This run uses the IHP SG13G2 PDK with a modified .lib file. The gates' delay, capacitance and power values were changed, so the results differ from those of the original IHP SG13G2. The other PDK files (.lef, .gds, wire RC) are unchanged.

File: src/rtl/dadda_product_accumulator.sv
// Multiply-accumulate back end: sums a burst of unsigned multiplier products
// and presents the total, term count and overflow flag on a registered handshake.
module dadda_product_accumulator #(
    parameter int PROD_W    = 8,
    parameter int ACC_W     = 16,
    parameter int MAX_TERMS = 16,
    parameter bit SATURATE  = 1'b1,
    localparam int CNT_W    = $clog2(MAX_TERMS + 1)
) (
    input  logic              clk,
    input  logic              reset,
    input  logic              in_valid,
    output logic              in_ready,
    input  logic [PROD_W-1:0] in_product,
    input  logic              in_last,
    input  logic              clear,
    output logic              out_valid,
    input  logic              out_ready,
    output logic [ACC_W-1:0]  out_sum,
    output logic [CNT_W-1:0]  out_count,
    output logic              out_overflow
);

    typedef enum logic {ACCUM, HOLD} state_t;

    state_t             state;
    logic [ACC_W-1:0]   acc;
    logic [CNT_W-1:0]   count;
    logic               ovf;

    logic [ACC_W:0]     sum_wide;
    logic [ACC_W-1:0]   acc_next;
    logic [CNT_W-1:0]   count_next;
    logic               ovf_next;
    logic               accept;
    logic               done;

    assign in_ready = (state == ACCUM) && !clear;
    assign accept   = in_valid && in_ready;

    // One extra bit of width exposes the carry; a saturated acc stays all-ones
    // because any further nonzero product carries out again.
    always_comb begin
        sum_wide   = {1'b0, acc} + {{(ACC_W + 1 - PROD_W){1'b0}}, in_product};
        count_next = count + CNT_W'(1);
        ovf_next   = ovf | sum_wide[ACC_W];
        if (sum_wide[ACC_W] && SATURATE) begin
            acc_next = '1;
        end else begin
            acc_next = sum_wide[ACC_W-1:0];
        end
        done = in_last || (count_next == CNT_W'(MAX_TERMS));
    end

    always_ff @(posedge clk) begin
        if (reset) begin
            state        <= ACCUM;
            acc          <= '0;
            count        <= '0;
            ovf          <= 1'b0;
            out_valid    <= 1'b0;
            out_sum      <= '0;
            out_count    <= '0;
            out_overflow <= 1'b0;
        end else if (state == ACCUM) begin
            if (clear) begin
                acc   <= '0;
                count <= '0;
                ovf   <= 1'b0;
            end else if (accept) begin
                if (done) begin
                    out_sum      <= acc_next;
                    out_count    <= count_next;
                    out_overflow <= ovf_next;
                    out_valid    <= 1'b1;
                    acc          <= '0;
                    count        <= '0;
                    ovf          <= 1'b0;
                    state        <= HOLD;
                end else begin
                    acc   <= acc_next;
                    count <= count_next;
                    ovf   <= ovf_next;
                end
            end
        end else begin
            // Result data is left in place after the handoff.
            if (out_ready) begin
                out_valid <= 1'b0;
                state     <= ACCUM;
            end
        end
    end

endmodule

File: config.mk
export PLATFORM = ihp-sg13g2
export DESIGN_NAME = dadda_product_accumulator
export DESIGN_NICKNAME = d
export VERILOG_FILES = /design/src/rtl/dadda_product_accumulator.sv
export SDC_FILE = /design/constraint.sdc
export NUM_CORES = 1
export LEC_CHECK = 0
export ABC_AREA = 1
export BUFFER_PORTS_ARGS = -buffer_cell sg13g2_buf_2
export CAP_MARGIN = 20
export CORE_UTILIZATION = 50
export DETAILED_ROUTE_END_ITERATION = 8
export LIB_FILES = /design/modified/sg13g2_stdcell_typ_1p20V_25C.lib
export PLACE_DENSITY = 0.85
export SLEW_MARGIN = 25
export SYNTH_ARGS = -nofsm -noshare
export SYNTH_HDL_FRONTEND = slang
export SYNTH_SLANG_ARGS = --single-unit
export TNS_END_PERCENT = 100
File: constraint.sdc
create_clock -name clk -period 2.3 [get_ports clk]
set_input_delay 0.46 -clock clk [delete_from_list [all_inputs] [get_ports clk]]
set_output_delay 0.46 -clock clk [all_outputs]
set_load 0.01 [all_outputs]
File: ihp-sg13g2_excerpts/config.mk
# Excerpt of ihp-sg13g2/config.mk
# A value set with ?= is a default, which the design's own settings replace.
export DONT_USE_CELLS += \
sg13g2_lgcp_1 \
sg13g2_sighold \
sg13g2_slgcp_1 \
sg13g2_dfrbp_2
export IO_PLACER_V ?= Metal2
export IO_PLACER_H ?= Metal3
export MIN_ROUTING_LAYER    ?= Metal2
export MAX_ROUTING_LAYER    ?= Metal5
File: ihp-sg13g2_excerpts/tech.lef
# Excerpt of ihp-sg13g2/lef/sg13g2_tech.lef
LAYER Metal1
  TYPE ROUTING ;
  DIRECTION HORIZONTAL ;
  PITCH 0.42 ;
  WIDTH 0.16 ;
END Metal1
LAYER Metal2
  TYPE ROUTING ;
  DIRECTION VERTICAL ;
  PITCH 0.48 ;
  WIDTH 0.20 ;
END Metal2
LAYER Metal3
  TYPE ROUTING ;
  DIRECTION HORIZONTAL ;
  PITCH 0.42 ;
  WIDTH 0.20 ;
END Metal3
LAYER Metal4
  TYPE ROUTING ;
  DIRECTION VERTICAL ;
  PITCH 0.48 ;
  WIDTH 0.20 ;
END Metal4
LAYER Metal5
  TYPE ROUTING ;
  DIRECTION HORIZONTAL ;
  PITCH 0.42 ;
  WIDTH 0.20 ;
END Metal5
# Excerpt of ihp-sg13g2/lef/sg13g2_stdcell.lef
SITE CoreSite
  CLASS CORE ;
  SIZE 0.48 BY 3.78 ;
END CoreSite
File: ihp-sg13g2_excerpts/setRC.tcl
# Excerpt of ihp-sg13g2/setRC.tcl
# kohm/um and pF/um, for estimates until the routed wires are extracted.
set_layer_rc -layer Metal2 -resistance 2.53519E-03 -capacitance 1.69121E-04
set_layer_rc -layer Metal3 -resistance 1.54329E-03 -capacitance 1.82832E-04
set_layer_rc -layer Metal4 -resistance 6.31424E-04 -capacitance 1.66454E-04
set_layer_rc -layer Metal5 -resistance 6.84051E-04 -capacitance 8.57431E-05
set_wire_rc -signal -resistance 2.07259E-03 -capacitance 1.73072E-04
set_wire_rc -clock -resistance 2.48603E-03 -capacitance 1.44812E-04
File: ihp-sg13g2_excerpts/modified/cells.lib
/* modified .lib (not the original values) */
/* Excerpt of the modified library that the flow read. Cells: for some kinds of gate, the type with
   the most total area after synthesis of the first run. Some cells of the worst setup path after
   synthesis of the first run are included. Some of that path's arcs have their delay table, with
   only the index points near the path's slews and loads. Further tables are examples, with their
   first few index points only. Everything else is left out. */
/* /design/modified/sg13g2_stdcell_typ_1p20V_25C.lib (modified) */
library (sg13g2_stdcell_typ_1p20V_25C) {
  delay_model : table_lookup;
  capacitive_load_unit (1,pf);
  leakage_power_unit : "1pW";
  time_unit : "1ns";
  voltage_unit : "1V";
  nom_voltage : 1.2;
  power_lut_template (POWER_7x7ds1) {
    variable_1 : input_transition_time;
    variable_2 : total_output_net_capacitance;
  }
  lu_table_template (TIMING_DELAY_7x7ds1) {
    variable_1 : input_net_transition;
    variable_2 : total_output_net_capacitance;
  }
  power_lut_template (passive_POWER_7x1ds1) {
    variable_1 : input_transition_time;
  }
  cell (sg13g2_a21oi_1) {
    area : 9.072;
    cell_leakage_power : 224.375;
    pin (Y) {
      direction : "output";
      function : "!((A1*A2)+B1)";
      max_capacitance : 0.3;
      internal_power () {
        related_pin : "B1";
        rise_power (POWER_7x7ds1) {
          index_1 ("0.0186, 0.0966, 0.174");
          index_2 ("0.001, 0.0234, 0.039");
          values ( \
            "0.00143311, 0.00171904, 0.00169266", \
            "0.00139512, 0.00156001, 0.0015907", \
            "0.00149353, 0.00151109, 0.00154911" \
          );
        }
      }
    }
    pin (A1) {
      direction : "input";
      capacitance : 0.00334545;
    }
    pin (A2) {
      direction : "input";
      capacitance : 0.00338493;
    }
    pin (B1) {
      direction : "input";
      capacitance : 0.0031949;
    }
  }
  cell (sg13g2_a21oi_2) {
    area : 14.5152;
    pin (Y) {
      direction : "output";
      function : "!((A1*A2)+B1)";
      max_capacitance : 0.6;
      timing () {
        related_pin : "A1";
        timing_sense : negative_unate;
        timing_type : combinational;
        cell_fall (TIMING_DELAY_7x7ds1) {
          index_1 ("0.0186, 0.0966, 0.174");
          index_2 ("0.001, 0.0468, 0.078");
          values ( \
            "0.0382602, 0.141647, 0.209695", \
            "0.0675473, 0.1862, 0.254736", \
            "0.0855052, 0.225238, 0.297721" \
          );
        }
      }
    }
    pin (A1) {
      direction : "input";
      capacitance : 0.00645247;
    }
    pin (A2) {
      direction : "input";
      capacitance : 0.00674911;
    }
    pin (B1) {
      direction : "input";
      capacitance : 0.00626052;
    }
  }
  cell (sg13g2_and2_1) {
    area : 9.072;
    cell_leakage_power : 251.826;
    pin (X) {
      direction : "output";
      function : "(A*B)";
      max_capacitance : 0.3;
      timing () {
        related_pin : "A";
        timing_sense : positive_unate;
        timing_type : combinational;
        cell_rise (TIMING_DELAY_7x7ds1) {
          index_1 ("0.0186, 0.0966");
          index_2 ("0.001, 0.0234, 0.039");
          values ( \
            "0.102761, 0.209377, 0.277117", \
            "0.152655, 0.26078, 0.328402" \
          );
        }
      }
    }
    pin (A) {
      direction : "input";
      capacitance : 0.00272054;
    }
    pin (B) {
      direction : "input";
      capacitance : 0.00271365;
    }
  }
  cell (sg13g2_buf_8) {
    area : 23.5872;
    cell_leakage_power : 1260.7;
    pin (X) {
      direction : "output";
      function : "A";
      max_capacitance : 2.4;
      timing () {
        related_pin : "A";
        timing_sense : positive_unate;
        timing_type : combinational;
        cell_rise (TIMING_DELAY_7x7ds1) {
          index_1 ("0.0966, 0.174, 0.3294");
          index_2 ("0.001, 0.1872");
          values ( \
            "0.114288, 0.204588", \
            "0.144297, 0.236992", \
            "0.18769, 0.28583" \
          );
        }
      }
    }
    pin (A) {
      direction : "input";
      capacitance : 0.00788052;
    }
  }
  cell (sg13g2_dfrbpq_1) {
    area : 48.9888;
    cell_leakage_power : 954.665;
    pin (Q) {
      direction : "output";
      function : "IQ";
      max_capacitance : 0.3;
      timing () {
        related_pin : "CLK";
        timing_sense : non_unate;
        timing_type : rising_edge;
        cell_rise (TIMING_DELAY_7x7ds1) {
          index_1 ("0.0186, 0.0966");
          index_2 ("0.001, 0.0234, 0.039");
          values ( \
            "0.186011, 0.263652, 0.315198", \
            "0.230721, 0.309045, 0.360729" \
          );
        }
      }
    }
    pin (CLK) {
      direction : "input";
      capacitance : 0.0034344;
      internal_power () {
        rise_power (passive_POWER_7x1ds1) {
          index_1 ("0.0186, 0.0966");
          values ( \
            "0.00740136, 0.00714254" \
          );
        }
      }
    }
    pin (D) {
      direction : "input";
      capacitance : 0.00176033;
    }
    pin (RESET_B) {
      direction : "input";
      capacitance : 0.00630746;
    }
    ff (IQ,IQN) {
      clear : "RESET_B'";
      clocked_on : "CLK";
      next_state : "D";
    }
  }
  cell (sg13g2_inv_1) {
    area : 5.4432;
    cell_leakage_power : 96.3949;
    pin (Y) {
      direction : "output";
      function : "!(A)";
      max_capacitance : 0.3;
    }
    pin (A) {
      direction : "input";
      capacitance : 0.00312552;
    }
  }
  cell (sg13g2_inv_2) {
    area : 7.2576;
    pin (Y) {
      direction : "output";
      function : "!(A)";
      max_capacitance : 0.6;
      timing () {
        related_pin : "A";
        timing_sense : negative_unate;
        timing_type : combinational;
        cell_rise (TIMING_DELAY_7x7ds1) {
          index_1 ("0.0186, 0.0966");
          index_2 ("0.001, 0.0468");
          values ( \
            "0.0207429, 0.0977904", \
            "0.0390497, 0.146991" \
          );
        }
      }
    }
    pin (A) {
      direction : "input";
      capacitance : 0.00618562;
    }
  }
  cell (sg13g2_nand2_1) {
    area : 7.2576;
    cell_leakage_power : 138.93;
    pin (Y) {
      direction : "output";
      function : "!(A*B)";
      max_capacitance : 0.3;
      timing () {
        related_pin : "A";
        timing_sense : negative_unate;
        timing_type : combinational;
        cell_rise (TIMING_DELAY_7x7ds1) {
          index_1 ("0.0186, 0.0966, 0.174");
          index_2 ("0.001, 0.0234, 0.039");
          values ( \
            "0.0379391, 0.145057, 0.21726", \
            "0.0729884, 0.216287, 0.291066", \
            "0.0904794, 0.272724, 0.356435" \
          );
        }
      }
    }
    pin (A) {
      direction : "input";
      capacitance : 0.00366513;
    }
    pin (B) {
      direction : "input";
      capacitance : 0.00378221;
    }
  }
  cell (sg13g2_nor2_1) {
    area : 7.2576;
    cell_leakage_power : 136.824;
    pin (Y) {
      direction : "output";
      function : "!(A+B)";
      max_capacitance : 0.3;
      internal_power () {
        related_pin : "B";
        rise_power (POWER_7x7ds1) {
          index_1 ("0.0186, 0.0966");
          index_2 ("0.001, 0.0234");
          values ( \
            "0.00214703, 0.00254861", \
            "0.00206685, 0.00230515" \
          );
        }
      }
    }
    pin (A) {
      direction : "input";
      capacitance : 0.0035576;
    }
    pin (B) {
      direction : "input";
      capacitance : 0.0034153;
    }
  }
  cell (sg13g2_nor2b_2) {
    area : 12.7008;
    pin (Y) {
      direction : "output";
      function : "!(A+!B_N)";
      max_capacitance : 0.6;
      timing () {
        related_pin : "B_N";
        timing_sense : positive_unate;
        timing_type : combinational;
        cell_rise (TIMING_DELAY_7x7ds1) {
          index_1 ("0.0186, 0.0966");
          index_2 ("0.001, 0.0468");
          values ( \
            "0.113908, 0.310274", \
            "0.169047, 0.365584" \
          );
        }
      }
    }
    pin (A) {
      direction : "input";
      capacitance : 0.00663583;
    }
    pin (B_N) {
      direction : "input";
      capacitance : 0.00313615;
    }
  }
  cell (sg13g2_o21ai_1) {
    area : 9.072;
    cell_leakage_power : 205.157;
    pin (Y) {
      direction : "output";
      function : "!((A1+A2)*B1)";
      max_capacitance : 0.3;
      timing () {
        related_pin : "A1";
        timing_sense : negative_unate;
        timing_type : combinational;
        cell_rise (TIMING_DELAY_7x7ds1) {
          index_1 ("0.0186, 0.0966");
          index_2 ("0.001, 0.0234");
          values ( \
            "0.0808782, 0.270589", \
            "0.115371, 0.309799" \
          );
        }
      }
    }
    pin (A1) {
      direction : "input";
      capacitance : 0.00455159;
    }
    pin (A2) {
      direction : "input";
      capacitance : 0.00450981;
    }
    pin (B1) {
      direction : "input";
      capacitance : 0.004333;
    }
  }
  cell (sg13g2_or2_1) {
    area : 9.072;
    cell_leakage_power : 140.172;
    pin (X) {
      direction : "output";
      function : "(A+B)";
      max_capacitance : 0.3;
      timing () {
        related_pin : "A";
        timing_sense : positive_unate;
        timing_type : combinational;
        cell_rise (TIMING_DELAY_7x7ds1) {
          index_1 ("0.0186, 0.0966");
          index_2 ("0.001, 0.0234, 0.039");
          values ( \
            "0.0569304, 0.123564, 0.167432", \
            "0.0944657, 0.161628, 0.205549" \
          );
        }
      }
    }
    pin (A) {
      direction : "input";
      capacitance : 0.00264156;
    }
    pin (B) {
      direction : "input";
      capacitance : 0.00245792;
    }
  }
  cell (sg13g2_tiehi) {
    area : 7.2576;
    cell_leakage_power : 73.7439;
    pin (L_HI) {
      direction : "output";
      function : "1";
    }
  }
  cell (sg13g2_xnor2_1) {
    area : 14.5152;
    cell_leakage_power : 225.93;
    pin (Y) {
      direction : "output";
      function : "!(A^B)";
      max_capacitance : 0.3;
      timing () {
        related_pin : "A";
        timing_sense : non_unate;
        timing_type : combinational;
        cell_rise (TIMING_DELAY_7x7ds1) {
          index_1 ("0.0186, 0.0966");
          index_2 ("0.001, 0.0234, 0.039");
          values ( \
            "0.0739787, 0.253524, 0.375832", \
            "0.111435, 0.297273, 0.420075" \
          );
        }
      }
    }
    pin (A) {
      direction : "input";
      capacitance : 0.00584666;
    }
    pin (B) {
      direction : "input";
      capacitance : 0.00529184;
    }
  }
}
# results with the modified .lib
## The excerpt's cells in the synthesized netlist of the first run

Cells by type:

| cell | number | area of all instances (um^2) |
|---|---|---|
| dfrbpq_1 | 46 | 2253.5 |
| a21oi_1 | 46 | 417.3 |
| nor2_1 | 43 | 312.1 |
| inv_1 | 41 | 223.2 |
| o21ai_1 | 19 | 172.4 |
| xnor2_1 | 10 | 145.2 |
| nand2_1 | 18 | 130.6 |
| a21oi_2 | 8 | 116.1 |
| buf_8 | 3 | 70.8 |
| nor2b_2 | 3 | 38.1 |
| or2_1 | 4 | 36.3 |
| inv_2 | 4 | 29.0 |
| and2_1 | 2 | 18.1 |
| tiehi | 1 | 7.3 |
| types not in the excerpt (11) | 50 | 520.3 |
| total | 298 | 4490.2 |

## Slew, load and delay along the worst setup path after synthesis of the first run

Ideal clock, no wire load.

- Path kind: input to register
- Arrival at the input port: 0.4600 ns

Arcs:

| cell | arc | edge in and out | slew at the input (ns) | load capacitance (pF) | arc delay (ns) |
|---|---|---|---|---|---|
| nor2b_2 | B_N to Y | rise to rise | 0.0000 | 0.0099 | 0.1390 |
| a21oi_2 | B1 to Y | rise to fall | 0.0896 | 0.0113 | 0.0587 |
| inv_2 | A to Y | fall to rise | 0.0659 | 0.0064 | 0.0431 |
| a21oi_2 | A1 to Y | rise to fall | 0.0341 | 0.0118 | 0.0691 |
| a21oi_2 | A1 to Y | fall to rise | 0.0759 | 0.0150 | 0.1103 |
| a21oi_2 | A1 to Y | rise to fall | 0.1004 | 0.0064 | 0.0827 |
| nor2b_2 | A to Y | fall to rise | 0.0554 | 0.0151 | 0.1227 |
| a21oi_2 | A1 to Y | rise to fall | 0.1230 | 0.0096 | 0.0974 |
| nor3_2 | C to Y | fall to rise | 0.0752 | 0.0309 | 0.2919 |
| inv_2 | A to Y | rise to fall | 0.3356 | 0.0130 | 0.1081 |
| nor2b_2 | A to Y | fall to rise | 0.0842 | 0.0253 | 0.1839 |
| buf_8 | A to X | rise to rise | 0.1849 | 0.0562 | 0.1749 |
| a21oi_2 | B1 to Y | rise to fall | 0.0582 | 0.0067 | 0.0406 |
| nor2_1 | B to Y | fall to rise | 0.0567 | 0.0033 | 0.0880 |
| a21oi_1 | B1 to Y | rise to fall | 0.0806 | 0.0033 | 0.0498 |
| nor2_1 | B to Y | fall to rise | 0.0501 | 0.0018 | 0.0715 |

- Arrival time: 2.1919 ns
- Required time: 2.1477 ns
- Path slack: -0.0442 ns

# results with the modified .lib
==> results of run 1 <==
area by class of cell:
class / instances / share of cell area (%)
tie: 46 / 6.16
sequential: 46 / 41.6
clock buffer: 11 / 2.95
timing repair buffer: 68 / 10.6
multi-input combinational: 193 / 33.7
inverter: 47 / 5.06
registers in the layout, summed over array words and instances (netlist names):
register	cells
ovf	1
out_overflow	1
out_count	5
out_valid	1
count	5
state	1
acc	16
out_sum	16
cell usage in the layout (no fill, tap or decap), drive strengths merged:
cell type / instances
a21oi: 54
a221oi: 1
a22oi: 12
and2: 2
buf: 79
dfrbpq: 46
inv: 47
nand2: 18
nand2b: 3
nor2: 48
nor2b: 13
nor3: 4
o21ai: 19
or2: 4
tiehi: 46
xnor2: 10
xor2: 5
per-stage QoR:
step                worst slack (ns)  cells
floorplan                    -0.0441    343
global placement              0.0568    400
detailed placement           -0.0891    400
CTS                           0.0914    411
global route                  0.0329    411
finish                         0.208    411
synth_stat cells:
library cell,number
inv_4,2
nor2b_1,10
a22oi_1,12
or2_1,4
nor3_2,1
inv_1,41
a221oi_1,1
nor2_2,5
nor2b_2,3
dfrbpq_1,46
a21oi_2,8
buf_8,3
o21ai_1,19
buf_1,7
a21oi_1,46
buf_4,1
nor3_1,3
xor2_1,5
inv_2,4
xnor2_1,10
nand2b_1,3
nand2_1,18
tiehi,1
nor2_1,43
and2_1,2
per-layer routing:
metal | share of wire (%) | global-route usage [%] | vias up
Metal5 | 0.25 | 0 | -
Metal4 | 2.7 | 0 | 2
Metal3 | 39 | 9.33 | 31
Metal1 | - | - | 1171
Metal2 | 58 | 18.9 | 973
kinds of logic (layout without fill, tap and decap cells):
logic type	count (synthesis)	count (layout)
DFF	46	46
AOI/OAI and AO/OA	86	86
xor gates and xnor gates	15	15
buffers and inverters	58	126
other	1	46
and+or+nand+nor	92	92
power groups by stage:
| stage | combinational [mW] | sequential (mW) | clock, mW |
|---|---|---|---|
| after floorplan | 0.0740 | 0.761 | 0 |
| after global placement | 0.112 | 0.759 | 0 |
| after detailed placement | 0.115 | 0.759 | 0 |
| after CTS | 0.115 | 0.746 | 0.358 |
| after global routing | 0.130 | 0.747 | 0.387 |
| final | 0.117 | 0.746 | 0.346 |
worst min-delay path by stage:
stage,end,cells past startpoint
6_report,out_valid$_SDFFE_PP0P_,2
4_1_cts,out_valid$_SDFFE_PP0P_,2
3_3_place_gp,out_valid$_SDFFE_PP0P_,2
3_5_place_dp,out_valid$_SDFFE_PP0P_,2
5_1_grt,out_valid$_SDFFE_PP0P_,2
2_1_floorplan,out_valid$_SDFFE_PP0P_,1
==> summary.txt, run 1 <==
Route
  • DRC Markers: 0
  • Post-DRT Antenna Nets: 0
  • Metal3 wire len: 3140 µm
  • Total number of vias: 2177
  • Routed WL per cell: 19.3 µm
  • DR pass1 iterations: 4
  • Total Routed Length: 7950 µm
  • Wl on Metal2: 4580 µm
  • DR vias/cell: 5.30
  • Iter 0 DRT Violations: 177
  • Wire length on Metal4: 212 µm

Power and ir drop
  • Power Total: 1.21 mW
  • Pint: 0.930 mW
  • Combinational Power Share: 9.7%
  • Power density over the cells: 223 nW/µm²
  • Sequential share of power: 61.7%
  • Clock network power share: 28.6%
  • NetSw: 0.278 mW
  • Worst VDD drop: 2.02 mV
  • Sw frac: 23.0%
  • LEAKAGE: 303 nW

Worst setup path
  • Worst path slowest cell: dfrbpq_1
  • Reg2reg setup slack: 0.21 ns
  • Origin of the worst setup path: count[0]$_SDFFE_PP0P_
  • Critical Path Sink: out_sum[10]$_SDFFE_PP0P_
  • Critical path arrival: 2.24 ns
  • Delay-heaviest family, CP: simple AND/OR/NAND/NOR gates
  • Crit-path max cell delay: 0.30 ns
  • Reg2reg end: out_sum[10]$_SDFFE_PP0P_
  • Reg2reg path depth: 9
  • CP startpoint kind: register
  • RR Startpoint: count[0]$_SDFFE_PP0P_
  • Worst Path Buf+Inv: 3
  • Critical path endpoint category: register
  • Stages on the worst setup path: 9
  • Worst-path maximum fanout: 8
  • Crit path cell chain: nand2_1, nor2b_1, nor2b_2, a21oi_1, nor2_1, buf_2, buf_1, buf_1, a21oi_1
  • Worst EP required: 2.44 ns
  • Critical path class: reg2reg

Logic synthesis
  • Post-synth design cell area: 4490 µm²
  • Compound-Gate Fraction of Synth Area: 18.9%
  • Top-area cell type share of the netlist area: 50.2%
  • Main combinational cell family by area after synthesis: compound AO/OA/AOI/OAI gates
  • Syn. warnings: 1
  • Post-synthesis cell count: 298
  • Sequential fraction of the synthesis area: 50.2%
  • Cell taking the most area after synthesis: dfrbpq_1
  • Simple-gate share of the synthesized area: 16.7%
  • Top cells by area, synth: dfrbpq_1 (50%), a21oi_1 (9.3%), nor2_1 (7.0%)
  • Syn avg cell area: 15.1 µm²
  • Post-synthesis register bit count: 46
  • Cell variety after synth: 25
  • XOR/XNOR Fraction of Synth Area: 4.85%
  • Mux contribution to synthesized area: 0%

STA
  • Max-fanout violation count: 0
  • Max Fclk: 478 MHz
  • Hold_ws: 0.363 ns
  • Worst slew pin tran: 0.303 ns
  • Crit share post-route: 91.0%
  • Setup Total Neg Slack: 0 ns
  • # setup viols final: 0
  • Hold Vio Cnt, Final: 0
  • Final min period: 2.09 ns
  • Fin. max-slew vios: 0
  • Rel. slew slack: 87.9%
  • Max Clock Skew: 0.00631 ns
  • RSZ-0062 raised after global routing: no

Placement
  • Post-DP HPWL: 6350 µm
  • Post-place instance area: 5250 µm²
  • Gp weighted congestion: 0.467
  • IO Port Bufs: 37

CTS
  • Clock Sink Count: 46
  • Worst-path clk slew: 0.06 ns
  • CTS Hold Bufs: 0
  • H-tree depth: 3
  • Max Buffers Root-to-Sink: 2
  • Root Driver: buf_4
  • PostCTS Resize Cnt: 0
  • Worst-skew pair later-pin latency: 0.29 ns
  • TritonCTS clock tree: done
  • Post-CTS Setup Bufs: 0
  • TritonCTS buffer count: 9

Floorplan
  • I/O pin total: 38
  • Rows: 24
  • Die width: 130 µm
  • Initial core utilization: 52.6%
  • Die Area: 16800 µm²
  • Die height: 130 µm
  • Tap cells: 0
  • Core area: 8530 µm²

Min path
  • Worst Hold Launch: out_ready
  • Hold WC Path Type: in2reg

Status
  • Status: complete, no violations

Global route
  • Antenna violations before repair: 0
  • Vias in the first global route: 2197
  • Total global-route track usage: 6.75%
  • Largest net degree at the start of global routing: 9
  • First-pass GRT wire length: 13000 µm
  • GRT overflow: 0

Job
  • Max Cap Violations: 0

Finish
  • Multi-input gate area: 1820 µm²
  • Layout fillers: 470
  • Post-route cell area: 5420 µm²
  • Area grow syn2layout: 20.6%
  • Diode count: 0
  • FF+latch area: 2250 µm²
  • Final core occ: 63.5%
  • Nets: 425
  • Share of layout cells above drive strength 1: 19.2%
No activity file was read; power rests on OpenSTA's default activity.
==> inputs of run 2 (changes only) <==
- CORE_ASPECT_RATIO: unset -> 0.8
# results with the modified .lib
==> summary.txt, run 2 (synthesized netlist as in run 1, its figures left out) <==
Placement
  • Cells after DPL: 399 (-0.25%)
  • Setup WS pre-CTS: -0.127 ns (-0.0376 ns)
  • Post-place instance area: 5250 µm² (+0.14%)
  • IO Port Bufs: 37 (unchanged)
  • Post-DP HPWL: 6420 µm (+1.0%)
  • Gp weighted congestion: 0.474 (+1.5%)

Worst setup path
  • CP startpoint kind: register
  • Worst EP required: 2.44 ns (about the same)
  • Critical path class: reg2reg
  • Reg2reg path depth: 18 (+9)
  • Worst path slowest cell: dfrbpq_2
  • Worst-path maximum fanout: 8 (unchanged)
  • Critical path endpoint category: register
  • Critical path arrival: 2.33 ns (+0.09 ns)
  • Most frequent CP cell: a21oi_2
  • Crit-path max cell delay: 0.26 ns (-0.04 ns)
  • Crit path cell chain: inv_1, nor2b_2, a21oi_2, inv_2, a21oi_2, a21oi_2, a21oi_2, nor2b_2, a21oi_2, nor3_2, inv_2, nor2b_2, buf_8, buf_1, nor2_2, inv_1, a22oi_1, nor2_1

Floorplan
  • Initial core utilization: 51.1% (-1.5 points)
  • Rows: 22 (-8.3%)
  • Die height: 120 µm (-7.7%)
  • Core area: 8780 µm² (+2.9%)
  • Die Area: 16900 µm² (+0.24%)
  • Die width: 141 µm (+8.6%)
  • I/O pin total: 38 (unchanged)
  • Tap cells: 0 (unchanged)

STA
  • # setup viols final: 0 (unchanged)
  • Setup WS post-layout: 0.107 ns (-0.101 ns)
  • Setup Total Neg Slack: 0 ns (unchanged)
  • Hold_ws: 0.358 ns (-0.00424 ns)
  • Max Clock Skew: 0.00679 ns (+0.000473 ns)
  • Rel. slew slack: 82.4% (-5.5 points)
  • RSZ-0062 raised after global routing: yes
  • Hold Vio Cnt, Final: 0 (unchanged)
  • Crit share post-route: 95.4% (+4.4 points)
  • Max Fclk: 456 MHz (-4.6%)
  • Final min period: 2.19 ns (+0.101 ns)
  • Max-fanout violation count: 0 (unchanged)
  • Fin. max-slew vios: 0 (unchanged)
  • Worst slew pin tran: 0.442 ns (+0.139 ns)

CTS
  • Max Buffers Root-to-Sink: 2 (unchanged)
  • H-tree depth: 3 (unchanged)
  • Worst-skew pair later-pin latency: 0.30 ns (about the same)
  • Clock Sink Count: 46 (unchanged)
  • Worst-path clk slew: 0.06 ns (about the same)
  • TritonCTS buffer count: 9 (unchanged)
  • TritonCTS clock tree: done
  • CTS Hold Bufs: 0 (unchanged)
  • Root Driver: buf_4

Finish
  • Final core occ: 62.5% (-0.94 points)
  • Diode count: 0 (unchanged)
  • Finished Layout Cells: 418 (+1.7%)
  • Regs by FF count: acc: 16 flops, out_sum: 16 flops
  • Commonest non-fill, non-tap cells in the layout: a21oi_1 (46), tiehi (46), dfrbpq_1 (43)
  • Nets: 432 (+1.6%)
  • Share of layout cells above drive strength 1: 19.4% (+0.16 points)
  • Area grow syn2layout: 22.3%
  • Post-route cell area: 5490 µm² (+1.4%)
  • Layout fillers: 505 (+7.4%)

Route
  • Post-DRT Antenna Nets: 0 (unchanged)
  • DRC Markers: 0 (unchanged)
  • Metal3 wire len: 3410 µm (+8.5%)
  • Wl on Metal2: 4450 µm (-2.8%)
  • DR vias/cell: 5.22 (-1.5%)
  • DR pass1 iterations: 4 (unchanged)
  • Wire length on Metal4: 222 µm (+4.7%)
  • Total Routed Length: 8080 µm (+1.7%)
  • Total number of vias: 2181 (+0.18%)
  • Iter 0 DRT Violations: 117 (-34%)
  • Routed WL per cell: 19.3 µm (about the same)

Global route
  • GRT overflow: 0 (unchanged)
  • Vias in the first global route: 2203 (+0.27%)
  • Total global-route track usage: 7.09% (+0.33 points)
  • First-pass GRT wire length: 13300 µm (+1.7%)
  • Antenna violations before repair: 0 (unchanged)
  • Largest net degree at the start of global routing: 9 (unchanged)

Min path
  • Worst hold path depth: 2 (unchanged)
  • Hold WC Path Type: in2reg

Power and ir drop
  • Power Total: 1.21 mW (+0.45%)
  • Power density over the cells: 221 nW/µm² (-0.91%)
  • Worst VDD drop: 2.23 mV (+10%)
  • LEAKAGE: 314 nW (+3.9%)

Job
  • Max Cap Violations: 0 (unchanged)

Status
  • Status: complete, no violations
==> run 2: cell count changes in the layout (fill, tap and decap cells not counted), sizes merged <==
cell and delta:
buf +7
==> run 2: worst paths after layout <==
| kind | from | to | slack (ns) |
|---|---|---|---|
| max | acc[1]$_SDFFE_PP0P_ | acc[5]$_SDFFE_PP0P_ | 0.11 |
| min | out_ready | out_valid$_SDFFE_PP0P_ | 0.36 |
| max reg2reg | acc[1]$_SDFFE_PP0P_ | acc[5]$_SDFFE_PP0P_ | 0.11 |
| min reg2reg | out_valid$_SDFFE_PP0P_ | out_valid$_SDFFE_PP0P_ | 0.38 |
==> run 2: area by class of cell <==
type / instances / area (µm²) / share of cell area, %
Sequential cell: 46 / 2260 / 41.1
Multi-Input combinational cell: 193 / 1830 / 33.4
Timing Repair Buffer: 75 / 631 / 11.5
Tie cell: 46 / 334 / 6.08
Inverter: 47 / 274 / 4.99
Clock buffer: 11 / 160 / 2.91
==> run 2: layer usage <==
metal | part of all wire [%] | GRT usage [%]
Metal4 | 2.7 | 0.197
Metal2 | 55 | 18.0
Metal5 | 0.012 | 0
Metal3 | 42 | 11.0
==> run 2: critical path, delay by kind of cell, from the launching register on <==
| kind | cells | cell delay (ns) |
|---|---|---|
| buffers and inverters | 6 | 0.53 |
| flip-flops | 1 | 0.26 |
| AO/OA/AOI/OAI | 6 | 0.49 |
| AND/OR/NAND/NOR | 6 | 0.78 |
==> run 2: report_power, final <==
| part | internal, mW | switching [mW] |
|---|---|---|
| Sequential | 0.738 | 0.00891 |
| Combinational | 0.0406 | 0.0795 |
| Clock | 0.154 | 0.193 |
==> run 2: timing repair <==
action                                  CTS  global route
gates resized for setup                   0             7
endpoints found under the setup margin    0            21
setup buffers                             0             8
endpoints found under the hold margin     0             0
==> inputs of run 3 (changes only) <==
- ABC_CLOCK_PERIOD_IN_PS: unset -> 2300
- PLACE_DENSITY: 0.85 -> 0.81
# results with the modified .lib
==> summary.txt, run 3 (synthesized netlist as in run 1, its figures left out) <==
STA
  • Max Clock Skew: 0.00543 ns (-0.00136 ns)
  • Worst slew pin tran: 0.396 ns (-0.0461 ns)
  • Hold Vio Cnt, Final: 0 (unchanged)
  • Max Fclk: 480 MHz (+5.4%)
  • Max-fanout violation count: 0 (unchanged)
  • Hold_ws: 0.358 ns (-0.0000900 ns)
  • Final min period: 2.08 ns (-0.112 ns)
  • Rel. slew slack: 84.2% (+1.8 points)
  • Fin. max-slew vios: 0 (unchanged)
  • Crit share post-route: 90.5% (-4.9 points)
  • # setup viols final: 0 (unchanged)
  • Setup Total Neg Slack: 0 ns (unchanged)
  • RSZ-0062 raised after global routing: no

Worst setup path
  • Critical Path Sink: acc[10]$_SDFFE_PP0P_
  • Stages on the worst setup path: 17 (-1)
  • Worst path slowest cell: dfrbpq_1
  • Critical path arrival: 2.22 ns (-0.11 ns)
  • Worst EP required: 2.44 ns (about the same)
  • Crit path cell chain: inv_4, nor2_2, a21oi_2, inv_2, a21oi_2, a21oi_2, a21oi_2, nor2b_2, a21oi_2, nor3_2, inv_2, nor2b_2, buf_2, a21oi_1, nor2_1, nor2_1, nor2_1
  • CP startpoint kind: register
  • Worst-path maximum fanout: 5 (-3)
  • Worst Path Buf+Inv: 4 (-2)
  • Critical path class: reg2reg
  • Reg2reg path depth: 17 (-1)
  • Most frequent CP cell: a21oi_2
  • Critical path endpoint category: register
  • Crit-path max cell delay: 0.27 ns (about the same)
  • Reg2reg setup slack: 0.22 ns (+0.11 ns)
  • Origin of the worst setup path: acc[0]$_SDFFE_PP0P_
  • Delay-heaviest family, CP: simple AND/OR/NAND/NOR gates
  • Reg2reg end: acc[10]$_SDFFE_PP0P_
  • RR Startpoint: acc[0]$_SDFFE_PP0P_

CTS
  • H-tree depth: 3 (unchanged)
  • TritonCTS clock tree: done
  • Max Buffers Root-to-Sink: 2 (unchanged)
  • Clock Sink Count: 46 (unchanged)
  • Root Driver: buf_4
  • TritonCTS buffer count: 9 (unchanged)
  • Worst-path clk slew: 0.06 ns (about the same)
  • CTS Hold Bufs: 0 (unchanged)
  • Worst-skew pair later-pin latency: 0.29 ns (about the same)

Global route
  • Antenna violations before repair: 0 (unchanged)
  • Largest net degree at the start of global routing: 9 (unchanged)
  • Total global-route track usage: 6.48% (-0.61 points)
  • Vias in the first global route: 2216 (+0.59%)
  • GRT overflow: 0 (unchanged)
  • First-pass GRT wire length: 12400 µm (-6.5%)

Finish
  • Diode count: 0 (unchanged)
  • Finished Layout Cells: 416 (-0.48%)
  • Area grow syn2layout: 21.7%
  • Regs by FF count: acc: 16 flops, out_sum: 16 flops
  • Nets: 430 (-0.46%)
  • Final core occ: 62.3% (-0.29 points)
  • Commonest non-fill, non-tap cells in the layout: a21oi_1 (46), dfrbpq_1 (46), tiehi (46)
  • Share of layout cells above drive strength 1: 18.0% (-1.3 points)

Placement
  • IO Port Bufs: 37 (unchanged)
  • Gp weighted congestion: 0.466 (-1.9%)
  • Cells after DPL: 404 (+1.3%)
  • Post-DP HPWL: 5960 µm (-7.2%)

Min path
  • Hold WC Path Type: in2reg

Route
  • Iter 0 DRT Violations: 48 (-59%)
  • DR vias/cell: 5.01 (-4.0%)
  • Wire length on Metal4: 103 µm (-54%)
  • Total Routed Length: 7390 µm (-8.6%)
  • DRC Markers: 0 (unchanged)
  • DR pass1 iterations: 4 (unchanged)
  • Total number of vias: 2084 (-4.4%)
  • Post-DRT Antenna Nets: 0 (unchanged)
  • Wl on Metal2: 4070 µm (-8.6%)
  • Metal3 wire len: 3220 µm (-5.6%)
  • Routed WL per cell: 17.8 µm (-8.1%)

Power and ir drop
  • Sw frac: 22.9% (-0.31 points)
  • Combinational Power Share: 9.6% (-0.3 points)
  • Worst VDD drop: 1.47 mV (-34%)
  • Sequential share of power: 61.7% (+0.2 points)
  • NetSw: 0.277 mW (-1.8%)
  • LEAKAGE: 324 nW (+3.2%)
  • Clock network power share: 28.7% (about the same)
  • Power density over the cells: 221 nW/µm² (about the same)
  • Pint: 0.931 mW (about the same)
  • Power Total: 1.21 mW (-0.47%)

Floorplan
  • Tap cells: 0 (unchanged)
  • Die Area: 16900 µm² (unchanged)
  • Core area: 8780 µm² (unchanged)
  • Initial core utilization: 51.1% (unchanged)
  • Die height: 120 µm (unchanged)
  • Rows: 22 (unchanged)
  • I/O pin total: 38 (unchanged)
  • Die width: 141 µm (unchanged)

Job
  • Max Cap Violations: 0 (unchanged)

Status
  • Status: complete, no violations
## run 3: cell count changes in the layout (fill, tap and decap cells not counted), sizes merged
cell	before	now
buf	86	84
## run 3: repair_timing
action	in CTS	in global routing
endpoints found under the hold margin	0	0
setup endpoints to repair	0	2
resized for setup	0	1
setup buffers	0	1
## run 3: routing by layer
metal / vias up / part of all wire, % / track usage (%)
Metal5: - / 0 / 0
Metal2: 886 / 55 / 16.0
Metal1: 1182 / - / -
Metal4: 0 / 1.4 / 0.112
Metal3: 16 / 44 / 10.5
## run 3: worst reg2reg max path, stage by stage (launching register included)
cell and delay [ns]:
dfrbpq_1 0.27, inv_4 0.05, nor2_2 0.11, a21oi_2 0.09, inv_2 0.04, a21oi_2 0.07, a21oi_2 0.09, a21oi_2 0.08
nor2b_2 0.11, a21oi_2 0.11, nor3_2 0.17, inv_2 0.07, nor2b_2 0.17, buf_2 0.18, a21oi_1 0.06, nor2_1 0.10
nor2_1 0.07, nor2_1 0.09
## run 3: stage by stage
stage | instance area, µm² | worst slack [ns]
finish | 5470 | 0.219
floorplan | 4820 | -0.0441
global route | 5470 | 0.0141
CTS | 5460 | 0.169
global placement | 5300 | 0.0235
detailed placement | 5300 | -0.0531
## run 3: worst min-delay path by stage
stage                                start                     end  cells past startpoint
finish                           out_ready  out_valid$_SDFFE_PP0P_                      2
CTS                              out_ready  out_valid$_SDFFE_PP0P_                      2
global placement    out_valid$_SDFFE_PP0P_  out_valid$_SDFFE_PP0P_                      2
floorplan                 state$_SDFF_PP0_  out_valid$_SDFFE_PP0P_                      1
global route                     out_ready  out_valid$_SDFFE_PP0P_                      2
detailed placement  out_valid$_SDFFE_PP0P_  out_valid$_SDFFE_PP0P_                      2
## run 3: final cells by class
| type | instances | area, µm² |
|---|---|---|
| Timing Repair Buffer | 73 | 622 |
| Multi-Input combinational cell | 193 | 1820 |
| Tie cell | 46 | 334 |
| Fill cell | 471 | 3310 |
| Inverter | 47 | 274 |
| Clock buffer | 11 | 160 |
| Sequential cell | 46 | 2250 |
## run 3: power groups by stage
stage | clock [mW] | combinational, mW | sequential [mW]
floorplan | 0 | 0.0740 | 0.761
global placement | 0 | 0.113 | 0.758
detailed placement | 0 | 0.115 | 0.759
CTS | 0.358 | 0.115 | 0.746
global route | 0.388 | 0.131 | 0.746
finish | 0.347 | 0.116 | 0.746
